Note: the PDK is modified. The flow below ran on ASAP7 with modified .lib files, in which the cells' delays, pin capacitances and power were randomly rescaled. The results are therefore not those of the original ASAP7. The other PDK files (.lef, .gds, wire RC) are unchanged.

===== src/rtl/loader_pkg.sv =====
// Shared types and defaults for the instruction flash loader.
package loader_pkg;

   localparam int unsigned LOADER_ADDR_W    = 10;
   localparam int unsigned LOADER_MAX_WORDS = 1024;
   localparam int unsigned LOADER_LEN_W     = 16;
   localparam logic [7:0]  LOADER_MAGIC     = 8'hA5;

   typedef enum logic [2:0] {
      IDLE,
      LEN_HI,
      LEN_LO,
      DATA_HI,
      DATA_LO,
      CHECK,
      DONE,
      ERROR
   } loader_state_t;

endpackage


===== src/rtl/instruction_flash_loader_if.sv =====
// Byte-stream input and flash write port of the instruction loader.
interface instruction_flash_loader_if
   import loader_pkg::*;
#(
   parameter int unsigned ADDR_W = LOADER_ADDR_W
);

   logic              ByteValid;
   logic [7:0]        ByteData;
   logic              ByteReady;
   logic              FlashEn;
   logic [ADDR_W-1:0] FlashAddr;
   logic [15:0]       FlashData;

   // Loader view: consumes bytes, produces flash writes.
   modport master (
      input  ByteValid, ByteData,
      output ByteReady, FlashEn, FlashAddr, FlashData
   );

   // Environment view: produces bytes, observes flash writes.
   modport slave (
      output ByteValid, ByteData,
      input  ByteReady, FlashEn, FlashAddr, FlashData
   );

endinterface


===== src/rtl/flash_word_assembler.sv =====
// Pairs hi/lo data bytes into 16-bit words and keeps the running 8-bit data checksum.
module flash_word_assembler
   import loader_pkg::*;
(
   input  logic        clk,
   input  logic        sync_rst,
   input  logic        clk_en,
   input  logic [7:0]  byteIn,
   input  logic        accept,
   input  logic        phase,
   input  logic        sumClear,
   output logic [15:0] word_c,
   output logic [7:0]  sum,
   output logic        wordStrobe_c
);

   logic [7:0] hiByte;

   // phase=0 latches the hi byte; both phases fold the byte into the checksum.
   always_ff @(posedge clk) begin
      if (sync_rst) begin
         hiByte <= '0;
         sum    <= '0;
      end else if (clk_en) begin
         if (sumClear) begin
            sum <= '0;
         end else if (accept) begin
            sum <= sum + byteIn;
            if (!phase) begin
               hiByte <= byteIn;
            end
         end
      end
   end

   assign word_c       = {hiByte, byteIn};
   assign wordStrobe_c = accept && phase;

endmodule


===== src/rtl/instruction_flash_loader.sv =====
// Framed byte-stream loader: MAGIC, LEN_HI, LEN_LO, LEN words (hi,lo), SUM -> instruction flash writes.
module instruction_flash_loader
   import loader_pkg::*;
#(
   parameter int unsigned ADDR_W    = LOADER_ADDR_W,
   parameter logic [7:0]  MAGIC     = LOADER_MAGIC,
   parameter int unsigned MAX_WORDS = LOADER_MAX_WORDS
)(
   input  logic                        clk,
   input  logic                        sync_rst,
   input  logic                        clk_en,
   instruction_flash_loader_if.master  bus,
   output logic                        LoadActive,
   output logic                        LoadDone,
   output logic                        LoadError,
   output logic                        CoreHold
);

   localparam int unsigned LEN_W = LOADER_LEN_W;

   loader_state_t      state, stateNxt;
   logic [LEN_W-1:0]   lenReg, lenNxt, lenFull_c;
   logic [ADDR_W-1:0]  addr, addrNxt;
   logic               flashEn, flashEnNxt;
   logic [ADDR_W-1:0]  flashAddr, flashAddrNxt;
   logic [15:0]        flashData, flashDataNxt;
   logic               activeNxt, doneNxt, errorNxt;
   logic               accept_c;
   logic               asmAccept_c, asmPhase_c, asmClear_c;
   logic [15:0]        asmWord_c;
   logic [7:0]         asmSum;
   logic               asmStrobe_c;

   // One-cycle bubble after every write keeps FlashAddr/FlashData stable for the strobe.
   assign bus.ByteReady = !flashEn;
   assign accept_c      = bus.ByteValid && !flashEn && clk_en;
   assign lenFull_c     = {lenReg[LEN_W-1:8], bus.ByteData};

   assign asmPhase_c  = (state == DATA_LO);
   assign asmAccept_c = accept_c && ((state == DATA_HI) || (state == DATA_LO));
   assign asmClear_c  = accept_c && (state == LEN_LO);

   flash_word_assembler u_asm (
      .clk          (clk),
      .sync_rst     (sync_rst),
      .clk_en       (clk_en),
      .byteIn       (bus.ByteData),
      .accept       (asmAccept_c),
      .phase        (asmPhase_c),
      .sumClear     (asmClear_c),
      .word_c       (asmWord_c),
      .sum          (asmSum),
      .wordStrobe_c (asmStrobe_c)
   );

   // State and output registers; frozen whenever clk_en is low.
   always_ff @(posedge clk) begin
      if (sync_rst) begin
         state      <= IDLE;
         lenReg     <= '0;
         addr       <= '0;
         flashEn    <= 1'b0;
         flashAddr  <= '0;
         flashData  <= '0;
         LoadActive <= 1'b0;
         LoadDone   <= 1'b0;
         LoadError  <= 1'b0;
      end else if (clk_en) begin
         state      <= stateNxt;
         lenReg     <= lenNxt;
         addr       <= addrNxt;
         flashEn    <= flashEnNxt;
         flashAddr  <= flashAddrNxt;
         flashData  <= flashDataNxt;
         LoadActive <= activeNxt;
         LoadDone   <= doneNxt;
         LoadError  <= errorNxt;
      end
   end

   // Next-state and next-output logic.
   always_comb begin
      stateNxt     = state;
      lenNxt       = lenReg;
      addrNxt      = addr;
      flashEnNxt   = 1'b0;
      flashAddrNxt = flashAddr;
      flashDataNxt = flashData;
      activeNxt    = LoadActive;
      doneNxt      = LoadDone;
      errorNxt     = LoadError;

      if (accept_c) begin
         case (state)
            IDLE, DONE, ERROR: begin
               if (bus.ByteData == MAGIC) begin
                  stateNxt  = LEN_HI;
                  activeNxt = 1'b1;
                  doneNxt   = 1'b0;
                  errorNxt  = 1'b0;
               end
            end
            LEN_HI: begin
               lenNxt   = {bus.ByteData, lenReg[7:0]};
               stateNxt = LEN_LO;
            end
            LEN_LO: begin
               lenNxt = lenFull_c;
               if ((lenFull_c == '0) || (32'(lenFull_c) > MAX_WORDS)) begin
                  stateNxt  = ERROR;
                  activeNxt = 1'b0;
                  errorNxt  = 1'b1;
               end else begin
                  stateNxt = DATA_HI;
                  addrNxt  = '0;
               end
            end
            DATA_HI: begin
               stateNxt = DATA_LO;
            end
            DATA_LO: begin
               flashEnNxt   = asmStrobe_c;
               flashAddrNxt = addr;
               flashDataNxt = asmWord_c;
               addrNxt      = addr + ADDR_W'(1);
               if (LEN_W'(addr) == (lenReg - LEN_W'(1))) begin
                  stateNxt = CHECK;
               end else begin
                  stateNxt = DATA_HI;
               end
            end
            CHECK: begin
               activeNxt = 1'b0;
               if (bus.ByteData == asmSum) begin
                  stateNxt = DONE;
                  doneNxt  = 1'b1;
               end else begin
                  stateNxt = ERROR;
                  errorNxt = 1'b1;
               end
            end
            default: begin
               stateNxt = IDLE;
            end
         endcase
      end
   end

   assign bus.FlashEn   = flashEn;
   assign bus.FlashAddr = flashAddr;
   assign bus.FlashData = flashData;
   assign CoreHold      = !LoadDone;

endmodule

===== src/flat_wrapper.sv =====
// flat-port wrapper written by rule: the top's interface ports become plain ports
module instruction_flash_loader_flat import loader_pkg::*;
#(
   parameter int unsigned ADDR_W    = LOADER_ADDR_W,
   parameter logic [7:0]  MAGIC     = LOADER_MAGIC,
   parameter int unsigned MAX_WORDS = LOADER_MAX_WORDS
)
  (clk, sync_rst, clk_en, LoadActive, LoadDone, LoadError, CoreHold, bus_ByteValid, bus_ByteData, bus_ByteReady, bus_FlashEn, bus_FlashAddr, bus_FlashData);
  instruction_flash_loader_if #(.ADDR_W(ADDR_W)) bus_i ();
  input  logic clk;
  input  logic sync_rst;
  input  logic clk_en;
  output logic LoadActive;
  output logic LoadDone;
  output logic LoadError;
  output logic CoreHold;
  input wire logic [$bits(bus_i.ByteValid)-1:0] bus_ByteValid;
  input wire logic [$bits(bus_i.ByteData)-1:0] bus_ByteData;
  output wire logic [$bits(bus_i.ByteReady)-1:0] bus_ByteReady;
  output wire logic [$bits(bus_i.FlashEn)-1:0] bus_FlashEn;
  output wire logic [$bits(bus_i.FlashAddr)-1:0] bus_FlashAddr;
  output wire logic [$bits(bus_i.FlashData)-1:0] bus_FlashData;
  assign bus_i.ByteValid = bus_ByteValid;
  assign bus_i.ByteData = bus_ByteData;
  assign bus_ByteReady = bus_i.ByteReady;
  assign bus_FlashEn = bus_i.FlashEn;
  assign bus_FlashAddr = bus_i.FlashAddr;
  assign bus_FlashData = bus_i.FlashData;
  instruction_flash_loader #(.ADDR_W(ADDR_W), .MAGIC(MAGIC), .MAX_WORDS(MAX_WORDS)) u_core (.clk(clk), .sync_rst(sync_rst), .clk_en(clk_en), .bus(bus_i), .LoadActive(LoadActive), .LoadDone(LoadDone), .LoadError(LoadError), .CoreHold(CoreHold));
endmodule

===== config.mk =====
export PLATFORM = asap7
export DESIGN_NAME = instruction_flash_loader_flat
export DESIGN_NICKNAME = d
export VERILOG_FILES = /design/src/rtl/loader_pkg.sv /design/src/rtl/instruction_flash_loader_if.sv /design/src/rtl/flash_word_assembler.sv /design/src/rtl/instruction_flash_loader.sv /design/src/flat_wrapper.sv
export SDC_FILE = /design/constraint.sdc
export NUM_CORES = 1
export LEC_CHECK = 0
export BC_NLDM_LIB_FILES = /design/modified/asap7sc7p5t_AO_RVT_FF_nldm_211120.lib /design/modified/asap7sc7p5t_INVBUF_RVT_FF_nldm_220122.lib /design/modified/asap7sc7p5t_OA_RVT_FF_nldm_211120.lib /design/modified/asap7sc7p5t_SIMPLE_RVT_FF_nldm_211120.lib /design/modified/asap7sc7p5t_SEQ_RVT_FF_nldm_220123.lib
export BUFFER_PORTS_ARGS = -buffer_cell BUFx4_ASAP7_75t_R
export CORE_ASPECT_RATIO = 1.1
export CORE_MARGIN = 1.2
export CORE_UTILIZATION = 44
export CORNER = BC
export CTS_CLUSTER_DIAMETER = 40
export DETAILED_ROUTE_END_ITERATION = 7
export GPL_TIMING_DRIVEN = 0
export PLACE_DENSITY = 0.73
export SLEW_MARGIN = 20
export SYNTH_ARGS = -nofsm -noshare
export SYNTH_HDL_FRONTEND = slang
export SYNTH_SLANG_ARGS = --single-unit
export TNS_END_PERCENT = 1

===== constraint.sdc =====
# times in ps, capacitances in fF
create_clock -name clk -period 570 [get_ports clk]
set_clock_uncertainty 20 [all_clocks]
set_input_delay 57 -clock clk [delete_from_list [all_inputs] [get_ports clk]]
set_output_delay 57 -clock clk [all_outputs]
set_load 2 [all_outputs]

===== asap7_excerpts/config.mk =====
# From asap7/config.mk (excerpt)
# A value set with ?= is a default, which the design's own settings replace.
export DONT_USE_CELLS          = *x1p*_ASAP7* *xp*_ASAP7*
export DONT_USE_CELLS          += SDF* ICG*
export IO_PLACER_H             ?= M4
export IO_PLACER_V             ?= M5
export MIN_ROUTING_LAYER       ?= M2
export MIN_CLK_ROUTING_LAYER   ?= M4
export MAX_ROUTING_LAYER       ?= M7

===== asap7_excerpts/tech.lef =====
# From asap7/lef/asap7_tech_1x_201209.lef (excerpt)
LAYER M1
  TYPE ROUTING ;
  DIRECTION VERTICAL ;
  PITCH 0.036 ;
  WIDTH 0.018 ;
END M1
LAYER M2
  TYPE ROUTING ;
  DIRECTION HORIZONTAL ;
  WIDTH 0.018 ;
  PITCH 0.045 0.036 ;
END M2
LAYER M3
  TYPE ROUTING ;
  DIRECTION VERTICAL ;
  PITCH 0.036 ;
  WIDTH 0.018 ;
END M3
LAYER M4
  TYPE ROUTING ;
  DIRECTION HORIZONTAL ;
  PITCH 0.048 ;
  WIDTH 0.024 ;
END M4
LAYER M5
  TYPE ROUTING ;
  DIRECTION VERTICAL ;
  PITCH 0.048 ;
  WIDTH 0.024 ;
END M5
LAYER M6
  TYPE ROUTING ;
  DIRECTION HORIZONTAL ;
  PITCH 0.064 ;
  WIDTH 0.032 ;
END M6
LAYER M7
  TYPE ROUTING ;
  DIRECTION VERTICAL ;
  PITCH 0.064 ;
  WIDTH 0.032 ;
  TYPE ROUTING ;
  DIRECTION VERTICAL ;
END M7
# From asap7/lef/asap7sc7p5t_28_R_1x_220121a.lef (excerpt)
SITE asap7sc7p5t
  CLASS CORE ;
  SIZE 0.054 BY 0.270 ;
END asap7sc7p5t

===== asap7_excerpts/setRC.tcl =====
# From asap7/setRC.tcl (excerpt)
# kohm/um and fF/um, for estimates until the routed wires are extracted.
set_layer_rc -layer M2 -resistance 4.62311E-02 -capacitance 1.84542E-01
set_layer_rc -layer M3 -resistance 3.63251E-02 -capacitance 1.53955E-01
set_layer_rc -layer M4 -resistance 2.03083E-02 -capacitance 1.89434E-01
set_layer_rc -layer M5 -resistance 1.93005E-02 -capacitance 1.71593E-01
set_layer_rc -layer M6 -resistance 1.18619E-02 -capacitance 1.76146E-01
set_layer_rc -layer M7 -resistance 1.25311E-02 -capacitance 1.47030E-01
set_wire_rc -signal -resistance 3.23151E-02 -capacitance 1.73323E-01
set_wire_rc -clock -resistance 5.13971E-02 -capacitance 1.44549E-01

===== asap7_excerpts/modified/cells.lib =====
/* modified .lib: these are not the original PDK's values */
/* Excerpt of the modified library that the flow read. It holds, for a selection of cell families,
   the type with the most instances after synthesis (run 1). Some cells of the worst setup path
   after layout (run 1) are included. Delay tables are given for some arcs of that path, cut to the
   rows and columns near its slews and loads. Of an arc's conditions, only those that set its delay
   on the path are kept. The other tables are samples, cut to their first index points. Units and
   nominal conditions, the same in each file, are given once. Other cells, attributes and tables are
   omitted. */
/* /design/modified/asap7sc7p5t_AO_RVT_FF_nldm_211120.lib (modified) */
library (asap7sc7p5t_AO_RVT_FF_nldm_211120) {
  delay_model : table_lookup;
  capacitive_load_unit (1,ff);
  leakage_power_unit : "1pW";
  time_unit : "1ps";
  voltage_unit : "1V";
  input_threshold_pct_fall : 50;
  input_threshold_pct_rise : 50;
  nom_voltage : 0.77;
  output_threshold_pct_fall : 50;
  output_threshold_pct_rise : 50;
  slew_lower_threshold_pct_fall : 10;
  slew_lower_threshold_pct_rise : 10;
  slew_upper_threshold_pct_fall : 90;
  slew_upper_threshold_pct_rise : 90;
  lu_table_template (delay_template_7x7_x1) {
    variable_1 : input_net_transition;
    variable_2 : total_output_net_capacitance;
  }
  cell (AOI21x1_ASAP7_75t_R) {
    area : 0.11664;
    leakage_power () {
      value : 74.3292;
    }
    pin (Y) {
      direction : output;
      function : "(!A1 * !B) + (!A2 * !B)";
      timing () {
        related_pin : "A2";
        timing_sense : negative_unate;
        timing_type : combinational;
        cell_rise (delay_template_7x7_x1) {
          index_1 ("5, 10");
          index_2 ("0.36, 0.72");
          values ( \
            "5.89095, 6.7426", \
            "6.91134, 7.81016" \
          );
        }
      }
    }
    pin (A1) {
      direction : input;
      capacitance : 1.1778;
    }
    pin (A2) {
      direction : input;
      capacitance : 1.03528;
    }
    pin (B) {
      direction : input;
      capacitance : 1.17954;
    }
  }
}
/* /design/modified/asap7sc7p5t_INVBUF_RVT_FF_nldm_220122.lib (modified) */
library (asap7sc7p5t_INVBUF_RVT_FF_nldm_211120) {
  lu_table_template (delay_template_7x7_x1) {
    variable_1 : input_net_transition;
    variable_2 : total_output_net_capacitance;
  }
  power_lut_template (power_template_7x7_x1) {
    variable_1 : input_transition_time;
    variable_2 : total_output_net_capacitance;
  }
  cell (BUFx2_ASAP7_75t_R) {
    area : 0.0729;
    leakage_power () {
      value : 93.9369;
    }
    pin (Y) {
      direction : output;
      function : "A";
      timing () {
        related_pin : "A";
        timing_sense : positive_unate;
        timing_type : combinational;
        cell_rise (delay_template_7x7_x1) {
          index_1 ("5, 10, 20");
          index_2 ("1.44, 2.88, 5.76");
          values ( \
            "8.72644, 10.2991, 13.0879", \
            "9.775, 11.3437, 14.1341", \
            "11.6332, 13.1921, 15.9755" \
          );
        }
      }
      internal_power () {
        related_pin : "A";
        rise_power (power_template_7x7_x1) {
          index_1 ("5, 10, 20");
          index_2 ("1.44, 2.88, 5.76");
          values ( \
            "0.243332, 0.254436, 0.266222", \
            "0.236048, 0.245717, 0.256937", \
            "0.229864, 0.236619, 0.24263" \
          );
        }
      }
    }
    pin (A) {
      direction : input;
      capacitance : 0.41547;
    }
  }
  cell (INVx1_ASAP7_75t_R) {
    area : 0.04374;
    leakage_power () {
      value : 27.3976;
    }
    pin (Y) {
      direction : output;
      function : "!A";
      timing () {
        related_pin : "A";
        timing_sense : negative_unate;
        timing_type : combinational;
        cell_rise (delay_template_7x7_x1) {
          index_1 ("10, 20");
          index_2 ("1.44, 2.88");
          values ( \
            "5.43889, 7.80468", \
            "7.16385, 9.96607" \
          );
        }
      }
    }
    pin (A) {
      direction : input;
      capacitance : 0.55381;
    }
  }
}
/* /design/modified/asap7sc7p5t_OA_RVT_FF_nldm_211120.lib (modified) */
library (asap7sc7p5t_OA_RVT_FF_nldm_211120) {
  lu_table_template (delay_template_7x7_x1) {
    variable_1 : input_net_transition;
    variable_2 : total_output_net_capacitance;
  }
  power_lut_template (power_template_7x7_x1) {
    variable_1 : input_transition_time;
    variable_2 : total_output_net_capacitance;
  }
  cell (OA211x2_ASAP7_75t_R) {
    area : 0.11664;
    leakage_power () {
      value : 124.153;
    }
    pin (Y) {
      direction : output;
      function : "(A1 * B * C) + (A2 * B * C)";
      internal_power () {
        related_pin : "C";
        when : "(!A1 * A2 * B)";
        rise_power (power_template_7x7_x1) {
          index_1 ("5, 10, 20");
          index_2 ("1.44, 2.88, 5.76");
          values ( \
            "0.273314, 0.280459, 0.291456", \
            "0.27078, 0.277683, 0.288775", \
            "0.267634, 0.273466, 0.276867" \
          );
        }
      }
    }
    pin (A1) {
      direction : input;
      capacitance : 0.416698;
    }
    pin (A2) {
      direction : input;
      capacitance : 0.439223;
    }
    pin (B) {
      direction : input;
      capacitance : 0.336503;
    }
    pin (C) {
      direction : input;
      capacitance : 0.344391;
    }
  }
  cell (OA21x2_ASAP7_75t_R) {
    area : 0.10206;
    pin (Y) {
      direction : output;
      function : "(A1 * B) + (A2 * B)";
      timing () {
        related_pin : "A1";
        timing_sense : positive_unate;
        timing_type : combinational;
        cell_rise (delay_template_7x7_x1) {
          index_1 ("10, 20");
          index_2 ("1.44, 2.88, 5.76");
          values ( \
            "13.6311, 15.6486, 19.1009", \
            "15.8645, 17.8612, 21.3065" \
          );
        }
      }
    }
    pin (A1) {
      direction : input;
      capacitance : 0.476135;
    }
    pin (A2) {
      direction : input;
      capacitance : 0.499337;
    }
    pin (B) {
      direction : input;
      capacitance : 0.489967;
    }
  }
}
/* /design/modified/asap7sc7p5t_SIMPLE_RVT_FF_nldm_211120.lib (modified) */
library (asap7sc7p5t_SIMPLE_RVT_FF_nldm_250407) {
  lu_table_template (delay_template_7x7) {
    variable_1 : input_net_transition;
    variable_2 : total_output_net_capacitance;
  }
  cell (AND3x1_ASAP7_75t_R) {
    area : 0.08748;
    cell_leakage_power : 47.0721;
    leakage_power () {
      value : 47.0721;
    }
    pin (Y) {
      direction : output;
      function : "(A * B * C)";
      timing () {
        related_pin : "A";
        timing_sense : positive_unate;
        timing_type : combinational;
        cell_rise (delay_template_7x7) {
          index_1 ("5, 10");
          index_2 ("0.72, 1.44, 2.88");
          values ( \
            "9.13961, 10.625, 13.1615", \
            "9.86824, 11.3454, 13.8779" \
          );
        }
      }
    }
    pin (A) {
      direction : input;
      capacitance : 0.437726;
    }
    pin (B) {
      direction : input;
      capacitance : 0.410339;
    }
    pin (C) {
      direction : input;
      capacitance : 0.432429;
    }
  }
  cell (FAx1_ASAP7_75t_R) {
    area : 0.20412;
    cell_leakage_power : 165.79;
    leakage_power () {
      value : 165.79;
    }
    pin (CON) {
      direction : output;
      function : "(!A * !B) + (!A * !CI) + (!B * !CI)";
      timing () {
        related_pin : "CI";
        timing_sense : negative_unate;
        timing_type : combinational;
        when : "(!A * B)";
        cell_rise (delay_template_7x7) {
          index_1 ("5, 10, 20, 40, 80");
          index_2 ("0.72, 1.44, 2.88");
          values ( \
            "10.5103, 13.5385, 19.444", \
            "11.6222, 14.6699, 20.6178", \
            "14.0259, 17.0599, 23.0141", \
            "17.9693, 21.6587, 27.967", \
            "23.2823, 28.1208, 36.2854" \
          );
        }
      }
    }
    pin (SN) {
      direction : output;
      function : "(A * B * !CI) + (A * !B * CI) + (!A * B * CI) + (!A * !B * !CI)";
    }
    pin (A) {
      direction : input;
      capacitance : 1.53246;
    }
    pin (B) {
      direction : input;
      capacitance : 1.68148;
    }
    pin (CI) {
      direction : input;
      capacitance : 1.23847;
    }
  }
  cell (NAND2x1_ASAP7_75t_R) {
    area : 0.08748;
    cell_leakage_power : 78.1344;
    leakage_power () {
      value : 78.1344;
    }
    pin (Y) {
      direction : output;
      function : "(!A) + (!B)";
      timing () {
        related_pin : "B";
        timing_sense : negative_unate;
        timing_type : combinational;
        cell_fall (delay_template_7x7) {
          index_1 ("5, 10, 20, 40");
          index_2 ("1.44, 2.88");
          values ( \
            "4.56065, 6.60109", \
            "5.55233, 7.63582", \
            "6.87148, 9.53842", \
            "8.47175, 11.9994" \
          );
        }
      }
    }
    pin (A) {
      direction : input;
      capacitance : 0.884764;
    }
    pin (B) {
      direction : input;
      capacitance : 0.886051;
    }
  }
  cell (NOR2x1_ASAP7_75t_R) {
    area : 0.08748;
    cell_leakage_power : 57.3411;
    leakage_power () {
      value : 57.3411;
    }
    pin (Y) {
      direction : output;
      function : "(!A * !B)";
      timing () {
        related_pin : "A";
        timing_sense : negative_unate;
        timing_type : combinational;
        cell_rise (delay_template_7x7) {
          index_1 ("5, 10");
          index_2 ("0.72, 1.44, 2.88");
          values ( \
            "5.07968, 6.49394, 9.26006", \
            "5.9921, 7.4515, 10.2315" \
          );
        }
      }
    }
    pin (A) {
      direction : input;
      capacitance : 0.806186;
    }
    pin (B) {
      direction : input;
      capacitance : 0.817101;
    }
  }
  cell (OR2x2_ASAP7_75t_R) {
    area : 0.08748;
    pin (Y) {
      direction : output;
      function : "(A) + (B)";
      timing () {
        related_pin : "B";
        timing_sense : positive_unate;
        timing_type : combinational;
        cell_rise (delay_template_7x7) {
          index_1 ("10, 20, 40");
          index_2 ("1.44, 2.88");
          values ( \
            "10.9814, 12.6937", \
            "13.0081, 14.7184", \
            "15.8287, 17.5852" \
          );
        }
      }
    }
    pin (A) {
      direction : input;
      capacitance : 0.528189;
    }
    pin (B) {
      direction : input;
      capacitance : 0.526279;
    }
  }
  cell (OR3x1_ASAP7_75t_R) {
    area : 0.08748;
    cell_leakage_power : 60.4296;
    leakage_power () {
      value : 60.4296;
    }
    pin (Y) {
      direction : output;
      function : "(A) + (B) + (C)";
    }
    pin (A) {
      direction : input;
      capacitance : 0.601399;
    }
    pin (B) {
      direction : input;
      capacitance : 0.564132;
    }
    pin (C) {
      direction : input;
      capacitance : 0.594567;
    }
  }
  cell (XNOR2x2_ASAP7_75t_R) {
    area : 0.16038;
    cell_leakage_power : 196.044;
    leakage_power () {
      value : 196.044;
    }
    pin (Y) {
      direction : output;
      function : "(A * B) + (!A * !B)";
      timing () {
        related_pin : "A";
        timing_sense : non_unate;
        timing_type : combinational;
        cell_rise (delay_template_7x7) {
          index_1 ("5, 10, 20");
          index_2 ("1.44, 2.88");
          values ( \
            "13.8927, 15.4118", \
            "14.6668, 16.1895", \
            "16.0216, 17.5425" \
          );
        }
      }
    }
    pin (A) {
      direction : input;
      capacitance : 1.0606;
    }
    pin (B) {
      direction : input;
      capacitance : 0.994053;
    }
  }
}
/* /design/modified/asap7sc7p5t_SEQ_RVT_FF_nldm_220123.lib (modified) */
library (asap7sc7p5t_SEQ_RVT_FF_nldm_220123) {
  lu_table_template (delay_template_7x7) {
    variable_1 : input_net_transition;
    variable_2 : total_output_net_capacitance;
  }
  power_lut_template (passive_power_template_7x1) {
    variable_1 : input_transition_time;
  }
  cell (DFFHQNx1_ASAP7_75t_R) {
    area : 0.2916;
    leakage_power () {
      value : 99.4607;
    }
    pin (QN) {
      direction : output;
      function : "IQN";
      timing () {
        related_pin : "CLK";
        timing_sense : non_unate;
        timing_type : rising_edge;
        cell_fall (delay_template_7x7) {
          index_1 ("5, 10, 20, 40");
          index_2 ("1.44, 2.88");
          values ( \
            "26.8418, 31.1741", \
            "27.9878, 32.3212", \
            "30.0248, 34.3537", \
            "32.9657, 37.2936" \
          );
        }
      }
    }
    pin (CLK) {
      direction : input;
      capacitance : 0.53245;
      internal_power () {
        when : "(!D * !QN)";
        fall_power (passive_power_template_7x1) {
          index_1 ("5, 10, 20");
          values ( \
            "0.620447, 0.615439, 0.610982" \
          );
        }
      }
    }
    pin (D) {
      direction : input;
      capacitance : 0.633777;
    }
    ff (IQN,IQNN) {
      clocked_on : "CLK";
      next_state : "!D";
    }
  }
}

(results with the modified .lib)
[The excerpt's cells in the synthesized netlist (run 1)]
Instances and area
  DFFHQNx1: count 75, area 21.870 µm²
  BUFx2: count 70, area 5.103 µm²
  INVx1: count 60, area 2.624 µm²
  NAND2x1: count 52, area 4.549 µm²
  OA211x2: count 48, area 5.599 µm²
  OA21x2: count 34, area 3.470 µm²
  OR3x1: count 23, area 2.012 µm²
  NOR2x1: count 22, area 1.925 µm²
  AND3x1: count 21, area 1.837 µm²
  XNOR2x2: count 18, area 2.887 µm²
  AOI21x1: count 14, area 1.633 µm²
  OR2x2: count 10, area 0.875 µm²
  FAx1: count 3, area 0.612 µm²
  other types (22): count 109, area 12.976 µm²
  all cells: count 559, area 67.972 µm²

[Slew, load and delay along the final worst setup path (run 1)]
With extracted wires. A load is pins plus wire; the timer also models wire resistance, so a delay can differ from the table's value at that load.
Launch
  path type: register -> register
  launch clock arrival: 31.5 ps
Arc by arc
  DFFHQNx1: timing arc CLK->QN, edge in and out rise->fall, input wire delay 0.0 ps, input slew 14.2 ps, load capacitance 2.48 fF, arc delay 31.9 ps
  INVx1: timing arc A->Y, edge in and out fall->rise, input wire delay 0.2 ps, input slew 17.4 ps, load capacitance 2.12 fF, arc delay 7.9 ps
  NAND2x1: timing arc B->Y, edge in and out rise->fall, input wire delay 0.2 ps, input slew 10.6 ps, load capacitance 1.54 fF, arc delay 5.7 ps
  FAx1: timing arc CI->CON, edge in and out fall->rise, input wire delay 0.2 ps, input slew 7.5 ps, load capacitance 1.38 fF, arc delay 13.8 ps
  FAx1: timing arc CI->CON, edge in and out rise->fall, input wire delay 0.1 ps, input slew 25.1 ps, load capacitance 2.36 fF, arc delay 18.5 ps
  FAx1: timing arc CI->CON, edge in and out fall->rise, input wire delay 0.2 ps, input slew 26.1 ps, load capacitance 2.50 fF, arc delay 22.9 ps
  OR2x2: timing arc B->Y, edge in and out rise->rise, input wire delay 0.2 ps, input slew 35.1 ps, load capacitance 1.02 fF, arc delay 14.6 ps
  AOI221x1: timing arc B1->Y, edge in and out rise->fall, input wire delay 0.1 ps, input slew 5.4 ps, load capacitance 1.76 fF, arc delay 13.0 ps
  OR3x1: timing arc C->Y, edge in and out fall->fall, input wire delay 0.2 ps, input slew 24.8 ps, load capacitance 1.29 fF, arc delay 18.2 ps
  AO21x1: timing arc A1->Y, edge in and out fall->fall, input wire delay 0.1 ps, input slew 8.5 ps, load capacitance 1.26 fF, arc delay 15.0 ps
  AOI21x1: timing arc A2->Y, edge in and out fall->rise, input wire delay 0.1 ps, input slew 8.8 ps, load capacitance 0.49 fF, arc delay 7.0 ps
  OA21x2: timing arc A1->Y, edge in and out rise->rise, input wire delay 0.0 ps, input slew 11.5 ps, load capacitance 0.76 fF, arc delay 13.0 ps
End of the path
  arrival: 214.6 ps
  required time: 576.7 ps
  path slack: 362.1 ps

(results with the modified .lib)
==> metrics.txt, run 1 <==
status=finished, final reports clean; Least-Margin Pin Slew=44.6 ps; FF-to-FF End=u_core.u_asm.sum[6]$_SDFFE_PP0P_; clk slew on worst S/H paths=14 ps; # fillers=788; fmax=4.81 GHz; GP Congestion=0.544; Yosys top cell by area=DFFHQNx1; Routed WL per cell=1.94 um; first-pass GRT wire length=2.23 mm; Clock Tree Buf Depth=2; CP Data Arrival Time=215 ps; M3 WL=686 um; R2R setup slack=362 ps; RSZ-0062 raised after global routing=no; Layout Utilization=51.3%; number of DRC markers in iteration 0=92; Synth Instances=559; Synth warnings=1; Area Overhead vs Synth=12.8%; leakage=52.3 nW; crit path launch type=flip-flop; Die X=14.3 um; synth top area cells=DFFHQNx1, OA211x2, BUFx2; gr ovfl total=0; Post-Syn Nets=574; ys flop type=DFFHQNx1; max cap viols=0; via count=4872; Num CTS Buffers=9; residual DRC count=0; fin crit period=208 ps; Final period util=36.5%; Crit Path Category=reg2reg; post-CTS setup buffer count=0; Slew HR=86.1%; crit-path max FO=3; num rows=47; Final Cell Area=76.7 um^2; final WL=1.37 mm; cell area after synthesis=68.0 um^2; fraction of layout cells with a size suffix above 1=45.2%; Seq cells post-synth=75; CTS tree=built; M4 Routed Length=111 um; reg-to-reg startpoint=u_core.u_asm.sum[0]$_SDFFE_PP0P_; Final Setup Violations=0; Yosys cell types=35; die area=220 um^2; Crit. End Element=flip-flop; CTS Hold Bufs=0; CTS Root Cell=BUFx4; post-DP HPWL=1.02 mm; Detailed Routing Iterations Pass 1=4; ANT nets after route=0; CTS sink count=75; final hold vios=0; port bufs=38; Syn Area/Cell=0.122 um^2; CP Data Required Time=577 ps; number of diodes=0; worst hold endpoint=u_core.LoadError$_SDFFE_PP0P_; synth cell count leaders=DFFHQNx1, BUFx2, INVx1; count leader, synth=DFFHQNx1; main combinational cell family by area after synthesis=simple AND/OR/NAND/NOR gates; Adder-Cell Fraction of Synth Area=1.48%; async set or reset register ratio after synthesis=0%; pin count of the biggest net entering global routing=15; post-DR vias/cell=6.89; Initial Util=45.5%; area occupied by registers=21.9 um^2; placed cell area=74.6 um^2; Setup TNS=0 ps; hold path startpoint=u_core.LoadError$_SDFFE_PP0P_; area share of xor/xnor cells in the synthesized design=5.66%; number of global-route vias before repair=4604; Hold Path Depth=1; nets@finish=623; DIE HEIGHT=15.4 um; H-Tree Level Count=3; M2 WL=542 um; IO Count=44; Slew Limit Fails=0; CTS resizes=0; sequential fraction of the synthesis area=32.2%; simple logic cell fraction of the synthesized area=25.1%; GR Util All Layers=7.75%; pwr/cell area=4340 nW/um^2; share of the synthesized area in the top cell type=32.2%; VDD IR max=0.00146 V; multi-input logic area=36.5 um^2; Compound-Gate Fraction of Synth Area=21.3%; worst hold path type=reg2reg; Core Region=149 um^2; r2r worst-path depth=11; top sig layer=M5; Clock Latency Late Sink=32 ps
[worst max path at each step]
stage / start / endpoint / slack, ps / cells past startpoint
floorplan: bus_ByteData[1] / u_core.u_asm.sum[6]$_SDFFE_PP0P_ / 341 / 11
global placement: bus_ByteData[1] / u_core.u_asm.sum[6]$_SDFFE_PP0P_ / 331 / 11
detailed placement: bus_ByteData[1] / u_core.u_asm.sum[6]$_SDFFE_PP0P_ / 327 / 11
CTS: u_core.u_asm.sum[0]$_SDFFE_PP0P_ / u_core.u_asm.sum[6]$_SDFFE_PP0P_ / 363 / 11
global route: u_core.u_asm.sum[0]$_SDFFE_PP0P_ / u_core.u_asm.sum[6]$_SDFFE_PP0P_ / 351 / 11
finish: u_core.u_asm.sum[0]$_SDFFE_PP0P_ / u_core.u_asm.sum[6]$_SDFFE_PP0P_ / 362 / 11
[critical path, cell delays in order (launching register included)]
cell	delay, ps
DFFHQNx1	32
INVx1	8
NAND2x1	6
FAx1	14
FAx1	18
FAx1	23
OR2x2	15
AOI221x1	13
OR3x1	18
AO21x1	15
AOI21x1	7
OA21x2	13
[registers in the layout (all words and copies together), names as in the netlist]
signal / count
u_core.bus.FlashData: 16
u_core.lenReg: 16
u_core.addr: 10
u_core.bus.FlashAddr: 10
u_core.u_asm.hiByte: 8
u_core.u_asm.sum: 8
u_core.state: 3
u_core.LoadActive: 1
u_core.LoadDone: 1
u_core.LoadError: 1
u_core.bus.FlashEn: 1
[metal layers]
metal  global-route usage, %  up-vias
M6                         0        0
M3                      15.8      247
M1                         -     1944
M2                      17.3     2644
M7                         0        -
M5                      2.18        0
M4                      2.13       37
[metrics by stage]
stage	hold WS, ps	instances	setup slack [ps]	power (W)
after floorplan	9.77	559	341	0.000197
after global routing	12.1	707	351	0.000342
after global placement	11.8	691	331	0.000204
final	11.6	707	362	0.000333
after detailed placement	10.7	691	327	0.000204
after CTS	11.6	707	363	0.000334
[area by class of cell]
cell class | count | area share, %
plain buffers | 88 | 9.16
clock buffers | 9 | 1.20
clock inverters | 7 | 1.54
inverters | 60 | 3.42
multi-input cells | 336 | 47.5
flip-flops and latches | 75 | 28.5
well taps | 94 | 3.57
repair buffers | 38 | 5.06
[cell families after synthesis]
group | count (synthesis)
adders and majority gates | 6
and+or+nand+nor | 181
DFF | 75
buffers and inverters | 148
AOI/OAI and AO/OA | 125
xor gates and xnor gates | 24
[report_power, final]
part           internal, W  switching, W
combinational    0.0000143     0.0000136
sequential        0.000170   0.000000418
clock            0.0000511     0.0000836
[cells in the final DEF (no fill, tap or decap), drive strengths merged, types with 5 or more instances in the layout]
| master | instances |
|---|---|
| INV | 65 |
| OR4 | 11 |
| NOR3 | 5 |
| NOR2 | 22 |
| AND3 | 21 |
| OA21 | 34 |
| AOI21 | 14 |
| OA211 | 48 |
| AO21 | 10 |
| DFFHQN | 75 |
| NAND2 | 52 |
| XOR2 | 6 |
| AND2 | 13 |
| AND5 | 5 |
| AND4 | 12 |
| OR3 | 23 |
| XNOR2 | 18 |
| BUF | 135 |
| OR2 | 10 |
(Power assumes the default switching activity.)
==> run 2: changes to the inputs <==
Settings changed: ABC_AREA set to 1, PLACE_DENSITY 0.73 to 0.75.
Clock period 570 ps to 190 ps, I/O delays scaled along.
(results with the modified .lib)
==> run 2 against run 1 <==
Flip-flop and latch count stayed put. First-iteration DRC count is 17% lower. Synthesized area is 1.8% higher. Critical path type unchanged.
==> metrics.txt, run 2 <==
share of the synthesized area in the top cell type=31.6% (-0.56 points); count leader, synth=NAND2x1; nets@finish=684 (+9.8%); Final period util=89.9% (+53 points); Compound-Gate Fraction of Synth Area=21.5% (+0.15 points); GR Util All Layers=7.33% (-0.42 points); IO Count=44 (unchanged); CTS sink count=75 (unchanged); Clock Tree Buf Depth=2 (unchanged); number of global-route vias before repair=4616 (+0.26%); status=finished, final reports clean; via count=4836 (-0.74%); part of the power in registers=51.7% (+0.5 points); Slew HR=88.8% (+2.7 points); CP Data Required Time=196 ps (-381 ps); Layout Utilization=51.7% (+0.32 points); Crit. End Element=flip-flop; Die X=14.4 um (+0.74%); fraction of layout cells with a size suffix above 1=36.5% (-8.7 points); H-Tree Level Count=3 (unchanged); simple logic cell fraction of the synthesized area=27.6% (+2.4 points); Num CTS Buffers=9 (unchanged); port bufs=36 (-5.3%); synth cell count leaders=NAND2x1, INVx1, DFFHQNx1; post-DR vias/cell=6.28 (-8.9%); Setup TNS=0 ps (unchanged); fmax=5.85 GHz (+22%); final hold vios=0 (unchanged); max cap viols=0 (unchanged); Crit Path Category=reg2reg; leakage=53.7 nW (+2.6%); GP Congestion=0.528 (-3.0%); main combinational cell family by area after synthesis=simple AND/OR/NAND/NOR gates; Yosys top cell by area=DFFHQNx1; multi-input logic area=38.5 um^2 (+5.5%); CP Data Arrival Time=176 ps (-38 ps); pwr/cell area=12400 nW/um^2 (+180%); worst hold path type=in2reg; FF-to-FF End=u_core.u_asm.sum[6]$_SDFFE_PP0P_; number of diodes=0 (unchanged); CP startpoint=u_core.u_asm.sum[0]$_SDFFE_PP0P_; Switching Power=0.000278 W (+180%); Yosys cell types=32 (-8.6%); post-DP HPWL=965 um (-5.1%); # fillers=770 (-2.3%); gr ovfl total=0 (unchanged); CTS resizes=0 (unchanged); num rows=48 (+2.1%); crit path launch type=flip-flop; Final Setup Violations=0 (unchanged); M2 WL=501 um (-7.6%); ANT nets after route=0 (unchanged); Synth Instances=590 (+5.5%); most frequent cells in the layout=INVx1, NAND2x1, DFFHQNx1, BUFx2; VDD IR max=0.00393 V (+170%); Comb power frac=10.1% (+1.7 points); R2R setup slack=19 ps (-343 ps); Adder-Cell Fraction of Synth Area=0.885% (-0.59 points); area occupied by registers=21.9 um^2 (unchanged); ys flop type=DFFHQNx1; placed cell area=75.7 um^2 (+1.4%); reg-to-reg startpoint=u_core.u_asm.sum[0]$_SDFFE_PP0P_; area share of xor/xnor cells in the synthesized design=5.63% (-0.036 points); synth top area cells=DFFHQNx1, NAND2x1, OA21x2; RSZ-0062 raised after global routing=no; r2r worst-path depth=10 (-1); residual DRC count=0 (unchanged); DIE HEIGHT=15.6 um (+0.75%); final WL=1.28 mm (-6.5%); Routed WL per cell=1.67 um (-14%); Slew Limit Fails=0 (unchanged); first-pass GRT wire length=2.13 mm (-4.1%); CTS Root Cell=BUFx4; fin crit period=171 ps (-37.1 ps); die area=223 um^2 (+1.5%); Least-Margin Pin Slew=35.8 ps (-8.77 ps); Final Cell Area=79.5 um^2 (+3.7%); Area Overhead vs Synth=15.0%; Clock Latency Late Sink=32 ps (about the same); Initial Util=44.9% (-0.57 points); CTS tree=built; cell area after synthesis=69.2 um^2 (+1.8%); clk slew on worst S/H paths=13 ps (about the same); pin count of the biggest net entering global routing=14 (-1); Core Region=154 um^2 (+3.1%); Pint=0.000706 W (+200%); power share of the clock group=38.2% (-2.2 points); Synth warnings=1 (unchanged); M4 Routed Length=79 um (-29%); number of DRC markers in iteration 0=76 (-17%); Detailed Routing Iterations Pass 1=4 (unchanged); Sw Share=28.3% (-1.0 points); Syn Area/Cell=0.117 um^2 (-3.6%); sequential fraction of the synthesis area=31.6% (-0.56 points); Seq cells post-synth=75 (unchanged); crit-path max FO=2 (-1); M3 WL=670 um (-2.3%); Post-Syn Nets=605 (+5.4%); async set or reset register ratio after synthesis=0% (unchanged); end point of the critical path=u_core.u_asm.sum[6]$_SDFFE_PP0P_
==> run 2: worst min path at each step <==
| stage | startpoint | endpoint | slack [ps] | cells after the start |
|---|---|---|---|---|
| floorplan | bus_ByteData[6] | u_core.bus.FlashData[6]$_SDFFE_PP0P_ | 4 | 1 |
| global placement | u_core.bus.FlashData[10]$_SDFFE_PP0P_ | u_core.bus.FlashData[10]$_SDFFE_PP0P_ | 7 | 1 |
| detailed placement | u_core.bus.FlashData[10]$_SDFFE_PP0P_ | u_core.bus.FlashData[10]$_SDFFE_PP0P_ | 7 | 1 |
| CTS | bus_ByteData[7] | u_core.u_asm.hiByte[7]$_SDFFE_PP0P_ | 0.2 | 4 |
| global route | bus_ByteData[6] | u_core.bus.FlashData[6]$_SDFFE_PP0P_ | 0.2 | 4 |
| finish | bus_ByteData[0] | u_core.u_asm.hiByte[0]$_SDFFE_PP0P_ | 2 | 4 |
==> run 2: power by group through the flow <==
stage | Clock, W | Sequential, W | Combinational [W]
floorplan | 0 | 0.000526 | 0.0000728
global placement | 0 | 0.000526 | 0.0000862
detailed placement | 0 | 0.000526 | 0.0000870
CTS | 0.000379 | 0.000510 | 0.0000986
global route | 0.000397 | 0.000509 | 0.000103
finish | 0.000376 | 0.000509 | 0.0000993
==> run 2: repair_timing <==
action / CTS / global route
setup endpoints to repair: 0 / 0
endpoints found under the hold margin: 41 / 1
setup buffers: 0 / 0
hold buffers: 31 / 1
==> run 2: through the flow <==
stage               power, W  setup WS (ps)  hold WS, ps  cells
floorplan           0.000599           22.1         3.71    590
global placement    0.000612           16.9         6.83    722
detailed placement  0.000613           16.3         7.09    722
CTS                 0.000988           19.3        0.231    769
global route         0.00101           11.5        0.190    770
finish              0.000984           19.2         1.64    770
==> run 2: worst max-delay path, cell delays in order (launching register included) <==
cell and delay [ps]:
DFFHQNx1 30, INVx1 5, NAND2x1 6, FAx1 12
FAx1 19, FAx1 18, NAND2x1 10, AOI22x1 7
XOR2x2 16, AO22x1 13, AND2x2 8
==> run 2: kinds of logic after synthesis <==
| logic type | count (synthesis) |
|---|---|
| DFF | 75 |
| xor gates and xnor gates | 24 |
| AOI/OAI and AO/OA | 138 |
| and+or+nand+nor | 205 |
| buffers and inverters | 145 |
| adders and majority gates | 3 |
==> run 2: routing by layer <==
metal,share of wire (%),vias to the layer above,global-route usage [%]
M7,0,-,0
M2,39,2605,15.7
M6,0,0,0
M4,6.2,37,1.83
M3,52,193,15.5
M1,-,2001,-
M5,2.6,0,2.51
==> run 2: layout make-up <==
| cell class | count | area share [%] |
|---|---|---|
| Sequential cell | 75 | 27.5 |
| Clock buffer | 9 | 1.15 |
| Inverter | 92 | 5.26 |
| Clock inverter | 7 | 0.788 |
| Buffer | 53 | 5.87 |
| Timing Repair Buffer | 68 | 7.55 |
| Tap cell | 96 | 3.52 |
| Multi-Input combinational cell | 370 | 48.4 |
==> run 3: changes to the inputs <==
Settings changed: PLACE_DENSITY 0.75 to 0.73.
Clock period 190 ps to 200 ps, I/O delays scaled along.
(results with the modified .lib)
==> run 3 against run 2 <==
Design area shrank 0.18%. Combinational power decreased by 5.5%. Register-to-register slack better by 9 ps. Sequential share of layout area increased by 0.051 points. Power decreased by 4.7%. Fmax decreased by 0.42%. Core utilization down 0.095 points. Flip-flop and latch count unchanged. Sequential power fell by 4.9%. Final cell count shrank 0.26%. Critical path type unchanged. Critical endpoint unchanged. Largest power group unchanged.
==> metrics.txt, run 3 (synthesis gave the netlist of run 2 again) <==
Num CTS Buffers=9 (unchanged); Initial Util=44.9% (unchanged); post-CTS setup buffer count=0 (unchanged); CTS tree=built; placed cell area=75.7 um^2 (unchanged); Clock Latency Late Sink=32 ps (about the same); Area Overhead vs Synth=14.8%; clk slew on worst S/H paths=14 ps (about the same); Switching Power=0.000268 W (-3.6%); M3 GRT Util=16.1% (+0.63 points); number of diodes=0 (unchanged); most used cell, CP=FAx1; part of the power in registers=51.6% (about the same); nets@finish=682 (-0.29%); Crit. End Element=flip-flop; Core Region=154 um^2 (unchanged); leakage=53.6 nW (-0.23%); GP Congestion=0.533 (+0.99%); cell family with most CP delay=adder cells; Sw Share=28.6% (+0.33 points); Crit Path Category=reg2reg; Hold WS=1.93 ps (+0.285 ps); ANT nets after route=0 (unchanged); DIE HEIGHT=15.6 um (unchanged); Slew HR=89.2% (+0.41 points); status=finished, final reports clean; WP buf/inv=1 (unchanged); Detailed Routing Iterations Pass 1=3 (-1); Final Setup Violations=0 (unchanged); IO Count=44 (unchanged); # fillers=766 (-0.52%); number of DRC markers in iteration 0=64 (-16%); gr ovfl total=0 (unchanged); M2 Resource Use GR=15.5% (-0.16 points); final hold vios=0 (unchanged); Setup TNS=0 ps (unchanged); slowest CP cell=DFFHQNx1; GRT busiest layer=M3; CTS Root Cell=BUFx4; CP Cell Sequence=INVx1 > NAND2x1 > FAx1 > FAx1 > FAx1 > NAND2x1 > AOI22x1 > XOR2x2 > AO22x1 > AND2x2; Comb power frac=10.0% (about the same); most common library cell in the layout ignoring fill and taps=NAND2x1; max cap viols=0 (unchanged); Final period util=85.8% (-4.1 points); die area=223 um^2 (unchanged); worst hold path type=in2reg; CP Data Required Time=206 ps (+10 ps); crit path launch type=flip-flop; final worst slack=28.4 ps (+9.27 ps); Pint=0.000670 W (-5.1%); power share of the clock group=38.4% (+0.2 points); fmax=5.83 GHz (-0.42%); port bufs=36 (unchanged); via count=4829 (-0.14%); VDD IR max=0.00369 V (-6.0%); Die X=14.4 um (unchanged); fin crit period=172 ps (+0.729 ps); Final Cell Area=79.4 um^2 (-0.18%); number of global-route vias before repair=4720 (+2.3%); residual DRC count=0 (unchanged); crit-path max FO=2 (unchanged); crit-path max cell delay=30 ps (about the same); CTS sink count=75 (unchanged); fraction of layout cells with a size suffix above 1=36.5% (-0.040 points); CP Data Arrival Time=177 ps (about the same); H-Tree Level Count=3 (unchanged); Routed WL per cell=1.71 um (+2.3%); post-DP HPWL=980 um (+1.5%); GR Util All Layers=7.45% (+0.12 points); most frequent cells in the layout=NAND2x1, INVx1, DFFHQNx1, BUFx2; first-pass GRT wire length=2.16 mm (+1.2%); pre-CTS setup slack=24.9 ps (+8.63 ps); post-DR vias/cell=6.29 (+0.12%); Least-Margin Pin Slew=34.5 ps (-1.31 ps); pin count of the biggest net entering global routing=14 (unchanged); Clock Tree Buf Depth=2 (unchanged); num rows=48 (unchanged); M4 Use GR=1.78% (-0.052 points); final WL=1.31 mm (+2.0%); pwr/cell area=11800 nW/um^2 (-4.5%); RSZ-0062 raised after global routing=no; Slew Limit Fails=0 (unchanged); Layout Utilization=51.6% (-0.095 points)
[run 3: changes by cell type in the layout (fill, tap and decap cells not counted), sizes merged]
cell / change
BUF: -2
[run 3: final cells by class]
| cell class | count | area (um^2) | share of cell area [%] |
|---|---|---|---|
| Buffer | 53 | 4.67 | 5.88 |
| Clock buffer | 9 | 0.919 | 1.16 |
| Clock inverter | 7 | 0.627 | 0.790 |
| Inverter | 92 | 4.18 | 5.27 |
| Multi-Input combinational cell | 370 | 38.5 | 48.4 |
| Sequential cell | 75 | 21.9 | 27.5 |
| Tap cell | 96 | 2.80 | 3.53 |
| Timing Repair Buffer | 66 | 5.86 | 7.38 |
[run 3: worst register-to-register path, stage delays in order, from the launching register on]
cell and delay, ps:
DFFHQNx1 30, INVx1 6, NAND2x1 6, FAx1 12, FAx1 19, FAx1 19
NAND2x1 11, AOI22x1 7, XOR2x2 16, AO22x1 13, AND2x2 8
[run 3: timing repair]
| action | in CTS | in global routing |
|---|---|---|
| hold buffers | 29 | 1 |
| resized for setup | 0 | 0 |
| hold endpoints to repair | 41 | 1 |
[run 3: path summary, 6_finish.rpt]
check                                   startpoint  slack, ps                                    end  depth (start not counted)
max               u_core.u_asm.sum[0]$_SDFFE_PP0P_         28       u_core.u_asm.sum[6]$_SDFFE_PP0P_                         10
min                                bus_ByteData[7]          2    u_core.u_asm.hiByte[7]$_SDFFE_PP0P_                          4
max reg2reg       u_core.u_asm.sum[0]$_SDFFE_PP0P_         28       u_core.u_asm.sum[6]$_SDFFE_PP0P_                         10
min reg2reg  u_core.bus.FlashData[13]$_SDFFE_PP0P_          7  u_core.bus.FlashData[13]$_SDFFE_PP0P_                          1
[run 3: power groups by stage]
stage	registers (W)	clock network, W	logic [W]
6_report	0.000484	0.000361	0.0000938
2_1_floorplan	0.000500	0	0.0000691
3_5_place_dp	0.000500	0	0.0000829
3_3_place_gp	0.000500	0	0.0000820
4_1_cts	0.000484	0.000362	0.0000936
5_1_grt	0.000483	0.000383	0.0000980
[run 3: routing by layer]
| layer | wire length, um | up-vias |
|---|---|---|
| M7 | 0 | - |
| M6 | 0 | 0 |
| M5 | 37 | 0 |
| M4 | 85 | 41 |
| M3 | 680 | 202 |
| M2 | 507 | 2589 |
| M1 | - | 1997 |
[run 3: per-stage QoR]
stage	std cells	total power (W)
4_1_cts	767	0.000940
5_1_grt	768	0.000964
3_5_place_dp	722	0.000583
2_1_floorplan	590	0.000569
6_report	768	0.000938
3_3_place_gp	722	0.000582
